File: config.mk
export PLATFORM = asap7
export DESIGN_NAME = serial_word_comp
export DESIGN_NICKNAME = d
export VERILOG_FILES = /design/src/rtl/serial_word_comp.sv
export SDC_FILE = /design/constraint.sdc
export NUM_CORES = 1
export LEC_CHECK = 0
export BUFFER_PORTS_ARGS = -buffer_cell BUFx2_ASAP7_75t_R
export CORE_AREA = 1 1 5.1 5.3
export CORNER = TC
export DETAILED_ROUTE_END_ITERATION = 8
export DIE_AREA = 0 0 6.1 6.3
export PLACE_DENSITY = 0.73
export SYNTH_ARGS = -nofsm -noshare
export SYNTH_HDL_FRONTEND = slang
export SYNTH_SLANG_ARGS = --single-unit
export TNS_END_PERCENT = 100
File: constraint.sdc
# times in ps, capacitances in fF
create_clock -name clk -period 300 [get_ports clk]
set_input_delay 15 -clock clk [delete_from_list [all_inputs] [get_ports clk]]
set_output_delay 15 -clock clk [all_outputs]
set_load 2 [all_outputs]
File: src/rtl/serial_word_comp.sv
// Bit-serial WIDTH-bit magnitude comparator, MSB- or LSB-first, unsigned or two's complement.
// Result valid with a one-cycle done pulse one cycle after the last accepted bit; no backpressure, gaps via bit_valid.
module serial_word_comp #(
   parameter int WIDTH = 8
) (
   input  logic clk,
   input  logic rst,
   input  logic start,
   input  logic msb_first,
   input  logic is_signed,
   input  logic bit_valid,
   input  logic serial_a,
   input  logic serial_b,
   output logic busy,
   output logic done,
   output logic g,
   output logic e,
   output logic s
);

   localparam int CW = $clog2(WIDTH) + 1;

   typedef enum logic {
      IDLE  = 1'b0,
      SHIFT = 1'b1
   } state_t;

   state_t        state, state_n;
   logic [CW-1:0] cnt, cnt_n;
   logic          msb_q, msb_n;
   logic          sgn_q, sgn_n;
   logic          g_n, e_n, s_n;
   logic          busy_n, done_n;

   logic          accept;
   logic          last_bit;
   logic          sign_pos;
   logic          differ;
   logic          a_gt_b;

   assign accept   = (state == SHIFT) && bit_valid && !start;
   assign last_bit = (cnt == CW'(WIDTH - 1));
   // The sign bit is the first bit seen in MSB-first order and the last in LSB-first order.
   assign sign_pos = msb_q ? (cnt == '0) : last_bit;
   assign differ   = serial_a ^ serial_b;
   assign a_gt_b   = (serial_a & ~serial_b) ^ (sgn_q & sign_pos);

   always_ff @(posedge clk) begin
      if (!rst) begin
         state <= IDLE;
         cnt   <= '0;
         msb_q <= 1'b0;
         sgn_q <= 1'b0;
         g     <= 1'b0;
         e     <= 1'b1;
         s     <= 1'b0;
         busy  <= 1'b0;
         done  <= 1'b0;
      end else begin
         state <= state_n;
         cnt   <= cnt_n;
         msb_q <= msb_n;
         sgn_q <= sgn_n;
         g     <= g_n;
         e     <= e_n;
         s     <= s_n;
         busy  <= busy_n;
         done  <= done_n;
      end
   end

   always_comb begin
      state_n = state;
      if (start) begin
         state_n = SHIFT;
      end else if (accept && last_bit) begin
         state_n = IDLE;
      end
   end

   always_comb begin
      cnt_n  = cnt;
      msb_n  = msb_q;
      sgn_n  = sgn_q;
      g_n    = g;
      e_n    = e;
      s_n    = s;
      busy_n = busy;
      done_n = 1'b0;
      if (start) begin
         cnt_n  = '0;
         msb_n  = msb_first;
         sgn_n  = is_signed;
         g_n    = 1'b0;
         e_n    = 1'b1;
         s_n    = 1'b0;
         busy_n = 1'b1;
      end else if (accept) begin
         cnt_n = cnt + CW'(1);
         // MSB-first locks on the first difference (e still set); LSB-first lets later differences overwrite.
         if (differ && (!msb_q || e)) begin
            g_n = a_gt_b;
            e_n = 1'b0;
            s_n = ~a_gt_b;
         end
         if (last_bit) begin
            done_n = 1'b1;
            busy_n = 1'b0;
         end
      end
   end

endmodule

==> reports/qor.txt, run 1 <==
Status -> finished clean
Worst path cell trace -> NOR2x1, AND3x1, OA21x2, AND5x1, OR3x2
Count of final setup violators -> 0
Ys Warns -> 1
Clock Latency Late Sink -> 41 ps
Synthesized flop and latch total -> 11
Min-Delay Path Class -> in2reg
Vias in the first global route -> 597
Syn Inst Count -> 62
Distinct cells, synth -> 21
Syn nets -> 70
Largest net degree at the start of global routing -> 10
CP top delay family -> simple AND/OR/NAND/NOR gates
Total CTS buffers -> 3
WP buf/inv -> 0
Worst path max stage delay -> 74 ps
Leak -> 8.64 nW
# diodes -> 0
Syn avg cell area -> 0.128 um^2
Vias/cell -> 5.10
CTS max path bufs -> 2
Hold path startpoint -> is_signed
Reg clk slew, reported paths -> 23 ps
Final Max Slew Viols -> 0
Crit Path Max Fanout -> 6
Fmax -> 4560 MHz
CP required -> 330 ps
Sequential fraction of the synthesis area -> 0.404
Synth async-reset ratio -> 0
IO Pins -> 13
First-pass GRT wire length -> 241 um
Placed Area -> 9.68 um^2
Post-DP HPWL -> 106 um
WL/cell -> 1.20 um
FILL cells -> 100
Clock root buffer -> BUFx2
Post-CTS setup buffer count -> 0
Crit start category -> register
CP Capture Type -> register
Cell area power density -> 9390 nW/um^2
Post-Route Skew -> 2.46 ps
Post_cts resized -> 0
Fin util -> 0.620
RSZ-0062 raised after global routing -> no
Slowest library cell on the worst path -> DFFHQNx1
Worst IR drop on VDD -> 0.00162 V
Chip Height -> 6.30 um
Routed vias -> 556
I/O Buffers -> 12
Most common flop cell mapped by yosys -> DFFHQNx1
Design Area, Final -> 10.2 um^2
Post-synthesis cell area -> 7.93 um^2
CP startpoint -> cnt[0]
Maxcap violations -> 0
Fin crit share -> 0.730
Die area -> 38.4 um^2
First-pass DRT Iterations -> 3
Drt drc -> 0
Cell Rows -> 15
Share of layout cells above drive strength 1 -> 0.418
Worst r2r src -> cnt[0]
Layout area overhead -> 28.3%
CTS Sinks -> 11
GPL Wtd Cong -> 0.498
DR iter-0 viols -> 4
Worst-margin pin slew -> 57.4 ps
Initial Util -> 0.484
Core ar. -> 16.4 um^2
Die Wd -> 6.10 um
CTS tree -> built
CP Class -> reg2reg
Relative slew slack -> 0.820
Total wire length -> 131 um
Post-route minimum period -> 219 ps
Routed Antenna Nets -> 0
H-Tree Depth -> 1
Layout Nets -> 88
Final hold viol count -> 0
Grt ovf -> 0
GR Util All Layers -> 0.0499
Crit path DAT -> 250 ps
Setup TNS -> 0 ps
worst paths after layout:
path	to	slack (ps)	depth (start not counted)
setup reg to reg	s	81	5
setup / recovery	s	81	5
hold / removal	sgn_q	4	2
hold reg to reg	e	56	1
power by group:
group / internal, W / switching (W) / leakage (nW)
combinational: 0.00000517 / 0.00000508 / 5.70
sequential: 0.0000443 / 0.00000127 / 2.43
clock: 0.0000241 / 0.0000156 / 0.512
total: 0.0000736 / 0.0000219 / 8.64
cell families (layout without fill, tap and decap cells):
kind of cell / Yosys count / count (layout) / share of synthesized area
AND/OR/NAND/NOR: 26 / 26 / 0.312
buffers and inverters: 12 / 29 / 0.0717
flip-flops: 11 / 11 / 0.404
AO/OA/AOI/OAI: 9 / 9 / 0.127
XOR/XNOR: 4 / 4 / 0.0846
cells in the final DEF, fill, tap and decap left out:
master,netlist,layout
BUFx2,0,16
DFFHQNx1,11,11
INVx1,9,9
NAND2x1,7,7
AND3x1,5,5
OA211x2,4,4
AND2x2,4,4
INVx2,3,3
OAI21x1,3,3
AND4x1,2,2
XNOR2x2,2,2
AND5x1,2,2
OR5x1,1,1
NOR2x2,1,1
XOR2x1,1,1
NOR2x1,1,1
OA21x2,1,1
AO21x1,1,1
OR3x2,1,1
XNOR2x1,1,1
OR3x1,1,1
OR4x1,1,1
BUFx10,0,1
synthesized netlist by cell type, drive strengths merged (2+ instances only):
cell type / instances / area [um^2]
INV: 12 / 0.569
AND2: 4 / 0.350
OR3: 2 / 0.190
AND5: 2 / 0.233
NAND2: 7 / 0.612
XNOR2: 3 / 0.496
DFFHQN: 11 / 3.21
OA211: 4 / 0.467
OAI21: 3 / 0.350
AND4: 2 / 0.204
AND3: 5 / 0.437
NOR2: 2 / 0.233
registers in the layout, summed over array words and instances (netlist names):
register and count:
cnt 4, busy 1, done 1, e 1
g 1, msb_q 1, s 1, sgn_q 1
area by class of cell:
class | count | area, um^2 | area share
Timing Repair Buffer | 13 | 0.948 | 0.0931
Tap cell | 30 | 0.875 | 0.0860
Inverter | 12 | 0.569 | 0.0559
Multi-Input combinational cell | 39 | 4.16 | 0.408
Clock buffer | 4 | 0.423 | 0.0415
Sequential cell | 11 | 3.21 | 0.315
repair_timing:
item | 4_1_cts | 5_1_grt
setup endpoints to repair | 0 | 0
hold buffers | 1 | 0
hold endpoints to repair | 1 | 0
metal layers:
layer  vias up  share of wire  wire length (um)  track usage
M5           0          0.046                 6       0.0250
M2         281           0.36                47       0.0929
M6           0              0                 0            0
M3          28           0.49                64       0.0944
M1         238              -                 -            -
M7           -              0                 0            0
M4           9           0.11                14       0.0344
metrics by stage:
| stage | worst slack, ps | power (W) | hold slack [ps] | cells |
|---|---|---|---|---|
| floorplan | 90.6 | 0.0000539 | 17.6 | 62 |
| global placement | 82.8 | 0.0000573 | 41.3 | 104 |
| detailed placement | 81.3 | 0.0000574 | 41.1 | 104 |
| CTS | 81.0 | 0.0000959 | 3.60 | 109 |
| global route | 74.5 | 0.0000979 | 1.37 | 109 |
| finish | 80.9 | 0.0000956 | 3.95 | 109 |
worst register-to-register path, stage by stage (launching register included):
cell,delay [ps]
DFFHQNx1,74
NOR2x1,17
AND3x1,31
OA21x2,27
AND5x1,41
OR3x2,18
Power figures use the tool's default switching activity.
==> run 2: changes to the inputs <==
--- a/config.mk
+++ b/config.mk
@@ -5,12 +5,13 @@
 export SDC_FILE = /design/constraint.sdc
 export NUM_CORES = 1
 export LEC_CHECK = 0
+export ABC_AREA = 1
 export BUFFER_PORTS_ARGS = -buffer_cell BUFx2_ASAP7_75t_R
-export CORE_AREA = 1 1 5.1 5.3
+export CORE_AREA = 1 1 5.4 5.6
 export CORNER = TC
 export DETAILED_ROUTE_END_ITERATION = 8
-export DIE_AREA = 0 0 6.1 6.3
-export PLACE_DENSITY = 0.73
+export DIE_AREA = 0 0 6.4 6.6
+export PLACE_DENSITY = 0.71
 export SYNTH_ARGS = -nofsm -noshare
 export SYNTH_HDL_FRONTEND = slang
 export SYNTH_SLANG_ARGS = --single-unit
==> constraint.sdc (replaced) <==
# times in ps, capacitances in fF
create_clock -name clk -period 200 [get_ports clk]
set_input_delay 10 -clock clk [delete_from_list [all_inputs] [get_ports clk]]
set_output_delay 10 -clock clk [all_outputs]
set_load 2 [all_outputs]
==> run 2 against run 1 <==
  * Sequential power is 50% higher
  * Critical endpoint is now g
  * Largest power group unchanged
  * Area after synthesis is 6.6% higher
  * Highest routed layer unchanged
  * Total power is 38% higher
  * Largest cell class unchanged
==> reports/qor.txt, run 2 <==
Layout Nets -> 104
Most flops, register -> cnt
Syn nets -> 78
CP top delay family -> flip-flops
Relative slew slack -> 0.855
Cell area power density -> 11600 nW/um^2
Post-route minimum period -> 197 ps
Cells after DPL -> 117
WP buf/inv -> 1
RSZ-0062 raised after global routing -> yes
Crit path DAT -> 228 ps
Post-Route Skew -> 2.66 ps
Die area -> 42.2 um^2
Hold path startpoint -> start
Final hold viol count -> 0
Worst Hold Path Cells -> 3
GR Util M2 -> 0.0806
Worst path cell trace -> BUFx3, NOR3x1, OAI21x1, NOR3x1, OAI21x1, AND2x2
Layout area overhead -> 34.5%
Grt ovf -> 0
CP Class -> reg2reg
Vias/cell -> 4.80
Max reg flops -> 4
Syn Inst Count -> 70
IO Pins -> 13
Worst Hold End -> busy
Worst IR drop on VDD -> 0.00366 V
M4 global-route usage -> 0.0196
CTS Sinks -> 11
Top Usage Layer GRT -> M3
Crit start category -> register
Syn avg cell area -> 0.121 um^2
GPL Wtd Cong -> 0.463
Share of the synthesized area in the top cell type -> 0.379
Top-count cell post-synth -> INVx1
Crit Path Max Fanout -> 3
Clock Latency Late Sink -> 40 ps
Area leader, netlist -> DFFHQNx1
Initial Util -> 0.448
Setup TNS -> 0 ps
CP Capture Type -> register
Status -> finished clean
Count of final setup violators -> 0
R2R Setup Slk -> 3 ps
Distinct cells, synth -> 20
# diodes -> 0
Reg clk slew, reported paths -> 21 ps
Fin util -> 0.602
R2R depth -> 6
Most frequent cells in the layout -> BUFx2 (19), INVx1 (16), DFFHQNx1 (10)
Design Power -> 0.000132 W
Ys Warns -> 1
Hold WS -> 5.04 ps
Largest net degree at the start of global routing -> 7
Leak -> 10.0 nW
Reg-to-reg endpoint -> g
CTS tree -> built
Die Wd -> 6.40 um
Final non-filler cell total -> 127
GR Util All Layers -> 0.0437
Synth async-reset ratio -> 0
Fin crit share -> 0.987
CTS max path bufs -> 2
Cell Rows -> 16
Worst-margin pin slew -> 46.3 ps
Total wire length -> 136 um
Core ar. -> 18.9 um^2
Commonest non-fill, non-tap cell in the layout -> BUFx2
First-pass GRT wire length -> 227 um
Post-DP HPWL -> 102 um
Post-synthesis cell area -> 8.46 um^2
Most common flop cell mapped by yosys -> DFFHQNx1
Worst path max stage delay -> 69 ps
CP required -> 231 ps
Final Max Slew Viols -> 0
Register area -> 3.22 um^2
Drt drc -> 0
Sequential fraction of the synthesis area -> 0.379
Slowest library cell on the worst path -> DFFHQNx1
Share of layout cells above drive strength 1 -> 0.474
I/O Buffers -> 12
Min-Delay Path Class -> in2reg
Synthesized flop and latch total -> 11
Vias in the first global route -> 622
Worst r2r src -> cnt[1]
Grt M3 use -> 0.0810
Clock root buffer -> BUFx2
Fmax -> 5070 MHz
Maxcap violations -> 0
DR iter-0 viols -> 7
Top post-synthesis cells by area -> DFFHQNx1 (38%), INVx1 (8.3%), NOR2x1 (6.2%)
FILL cells -> 106
Total CTS buffers -> 3
Commonest cells in the netlist -> INVx1 (16), DFFHQNx1 (11), NOR2x1 (6), OA21x2 (5), NAND2x1 (4)
H-Tree Depth -> 1
WL/cell -> 1.07 um
Multi-input logic area -> 4.30 um^2
Routed Antenna Nets -> 0
Chip Height -> 6.60 um
First-pass DRT Iterations -> 2
Routed vias -> 609
## run 2: changes by cell type after synthesis, moves of 3 or more
| cell | previous run | this run |
|---|---|---|
| AND3x1 | 5 | 0 |
| AOI21x1 | 0 | 3 |
| INVx1 | 9 | 16 |
| NAND2x1 | 7 | 4 |
| NOR2x1 | 1 | 6 |
| OA21x2 | 1 | 5 |
## run 2: final cells by class
type	instances	area share
inverter	20	0.0833
sequential	11	0.283
multi-input combinational	39	0.378
tap	32	0.0821
timing repair buffer	21	0.147
clock buffer	4	0.0256
## run 2: worst max-delay path by stage
stage	from	endpoint	slack, ps	depth (start not counted)
floorplan	cnt[0]	cnt[3]	6	5
global placement	cnt[0]	cnt[3]	-0.6	5
detailed placement	cnt[0]	cnt[3]	-2	5
CTS	cnt[0]	cnt[3]	-0.2	5
global route	cnt[0]	cnt[3]	-4	5
finish	cnt[1]	g	3	6
## run 2: cells by family after synthesis
logic type | synth area share
and+or+nand+nor | 0.247
buffers and inverters | 0.112
AOI/OAI and AO/OA | 0.222
DFF | 0.379
xor gates and xnor gates | 0.0397
## run 2: tightest hold or removal path: stages
cell,delay (ps)
BUFx2,18
INVx2,14
AOI211x1,18
## run 2: stage by stage
| stage | setup WS, ps | cell area, um^2 |
|---|---|---|
| detailed placement | -2.14 | 10.5 |
| floorplan | 5.96 | 8.46 |
| finish | 2.67 | 11.4 |
| CTS | -0.196 | 11.0 |
| global placement | -0.620 | 10.5 |
| global route | -4.44 | 11.4 |
## run 2: metal layers
layer | vias up | routed length [um]
M7 | - | 0
M6 | 0 | 0
M4 | 14 | 8
M5 | 0 | 10
M1 | 261 | -
M3 | 31 | 61
M2 | 303 | 54
## run 2: timing repair
| item | 4_1_cts | 5_1_grt |
|---|---|---|
| gates resized for setup | 0 | 1 |
| endpoints found under the setup margin | 2 | 3 |
| endpoints found under the hold margin | 4 | 0 |
| hold buffers | 3 | 0 |
| setup buffers | 0 | 3 |
| pin swaps | 2 | 4 |
## run 2: power by group
group	internal, W	switching [W]
logic	0.0000105	0.0000113
clock network	0.0000202	0.0000218
registers	0.0000668	0.00000161
total	0.0000975	0.0000347
==> run 3: changes to the inputs <==
--- a/config.mk
+++ b/config.mk
@@ -7,11 +7,10 @@
 export LEC_CHECK = 0
 export ABC_AREA = 1
 export BUFFER_PORTS_ARGS = -buffer_cell BUFx2_ASAP7_75t_R
-export CORE_AREA = 1 1 5.4 5.6
+export CORE_AREA = 1 1 6.1 6.3
 export CORNER = TC
 export DETAILED_ROUTE_END_ITERATION = 8
-export DIE_AREA = 0 0 6.4 6.6
-export PLACE_DENSITY = 0.71
+export DIE_AREA = 0 0 7.1 7.3
 export SYNTH_ARGS = -nofsm -noshare
 export SYNTH_HDL_FRONTEND = slang
 export SYNTH_SLANG_ARGS = --single-unit
==> run 3 against run 2 <==
  * Global-route usage down 0.68 points
  * Core utilization decreased by 16 points
  * Cell count increased by 3.1%
  * Register-to-register slack better by 2 ps
  * Sequential share of layout area rose by 0.15 points
  * Clock skew fell by 0.28 ps
  * Flip-flop and latch count did not move
  * Via count fell by 5.9%
  * Non-clock buffer count is 2 lower
  * Combinational power down 3%
  * Routed wire length decreased by 6.6%
  * Count of clock-buffer cells in the layout stayed put
==> reports/qor.txt, run 3 (synthesized netlist as in run 2, its figures left out) <==
Status -> finished clean
Hold WS -> 5.06 ps
Worst Hold End -> busy
Routed Antenna Nets -> 0
Reg clk slew, reported paths -> 21 ps
Min-Delay Path Class -> in2reg
Maxcap violations -> 0
Routed vias -> 573
Core ar. -> 25.8 um^2
CP Class -> reg2reg
First-pass DRT Iterations -> 3
CP Capture Type -> register
Grt ovf -> 0
Share of layout cells above drive strength 1 -> 0.462
Commonest non-fill, non-tap cell in the layout -> BUFx2
Final hold viol count -> 0
I/O Buffers -> 12
Layout Nets -> 102
Die area -> 51.8 um^2
DR iter-0 viols -> 11
Chip Height -> 7.30 um
Crit path DAT -> 225 ps
Clock root buffer -> BUFx2
Fin crit share -> 0.977
Clock Latency Late Sink -> 41 ps
Most flops, register -> cnt
Crit Path Max Fanout -> 4
Vias/cell -> 4.37
H-Tree Depth -> 1
Post-route minimum period -> 195 ps
Total CTS buffers -> 3
Most frequent cells in the layout -> BUFx2 (19), INVx1 (16), DFFHQNx1 (10)
Fmax -> 5120 MHz
Initial Util -> 0.328
Worst r2r src -> cnt[0]
Hold path startpoint -> start
IO Pins -> 13
Vias in the first global route -> 621
Relative slew slack -> 0.824
R2R Setup Slk -> 5 ps
Drt drc -> 0
# diodes -> 0
Total wire length -> 127 um
Cell area power density -> 11700 nW/um^2
Leak -> 9.41 nW
Post-Route Skew -> 2.38 ps
CTS max path bufs -> 2
CP required -> 230 ps
CTS tree -> built
Worst Hold Path Cells -> 3
Worst-margin pin slew -> 56.3 ps
CTS Sinks -> 11
Max reg flops -> 4
GR Util All Layers -> 0.0369
WL/cell -> 0.969 um
First-pass GRT wire length -> 228 um
Setup TNS -> 0 ps
R2R depth -> 5
Layout area overhead -> 33.8%
Reg-to-reg endpoint -> g
Final Max Slew Viols -> 0
Cell Rows -> 19
FILL cells -> 161
RSZ-0062 raised after global routing -> yes
Die Wd -> 7.10 um
Count of final setup violators -> 0
Largest net degree at the start of global routing -> 7
Crit start category -> register
Worst IR drop on VDD -> 0.00351 V
GPL Wtd Cong -> 0.461
Post-DP HPWL -> 110 um
==> run 3: changes by cell type in the layout (fill, tap and decap cells not counted), sizes merged <==
cell,delta
BUF,-2
==> run 3: report_power, final <==
group          internal, W  switching, W  leakage [nW]   total, W
Clock            0.0000202     0.0000219         0.273  0.0000422
Sequential       0.0000668    0.00000166          2.48  0.0000684
Combinational    0.0000103     0.0000110          6.65  0.0000213
==> run 3: worst max path at each step <==
stage / from / end / cells after the start
floorplan: cnt[0] / cnt[3] / 5
global placement: cnt[1] / g / 5
detailed placement: cnt[0] / cnt[3] / 5
CTS: cnt[1] / g / 5
global route: cnt[0] / cnt[3] / 5
finish: cnt[0] / g / 5
==> run 3: metrics by stage <==
stage           util  instances   power, W  setup WS, ps  area (um^2)
5_1_grt        0.439        131   0.000137         -1.39         11.3
6_report       0.439        131   0.000132          4.57         11.3
4_1_cts        0.435        130   0.000133          1.21         11.2
3_5_place_dp   0.415        123  0.0000911         0.830         10.7
3_3_place_gp   0.415        123  0.0000910          1.86         10.7
2_1_floorplan      -         70  0.0000844          5.96         8.46
==> run 3: layout make-up <==
cell class / count / area, um^2 / area share
Multi-Input combinational cell: 39 / 4.30 / 0.380
Sequential cell: 11 / 3.22 / 0.285
Timing Repair Buffer: 19 / 1.44 / 0.128
Tap cell: 38 / 1.11 / 0.0979
Inverter: 20 / 0.948 / 0.0838
Clock buffer: 4 / 0.292 / 0.0258
==> run 3: critical path: stages, from the launching register on <==
cell      delay [ps]
DFFHQNx2          75
NAND2x1           25
OA21x2            28
NOR3x1            16
OAI21x1           19
AND2x2            22
==> run 3: per-layer routing <==
metal,GRT usage,wire [um],vias to the layer above
M1,-,-,257
M2,0.0630,50,286
M3,0.0716,59,20
M4,0.0276,10,10
M5,0.0205,6,0
M6,0,0,0
M7,0,0,-
==> run 3: timing repair <==
item                                    CTS  global route
setup buffers                             0             1
gates resized for setup                   0             1
hold buffers                              3             0
hold endpoints to repair                  4             0
endpoints found under the setup margin    0             4
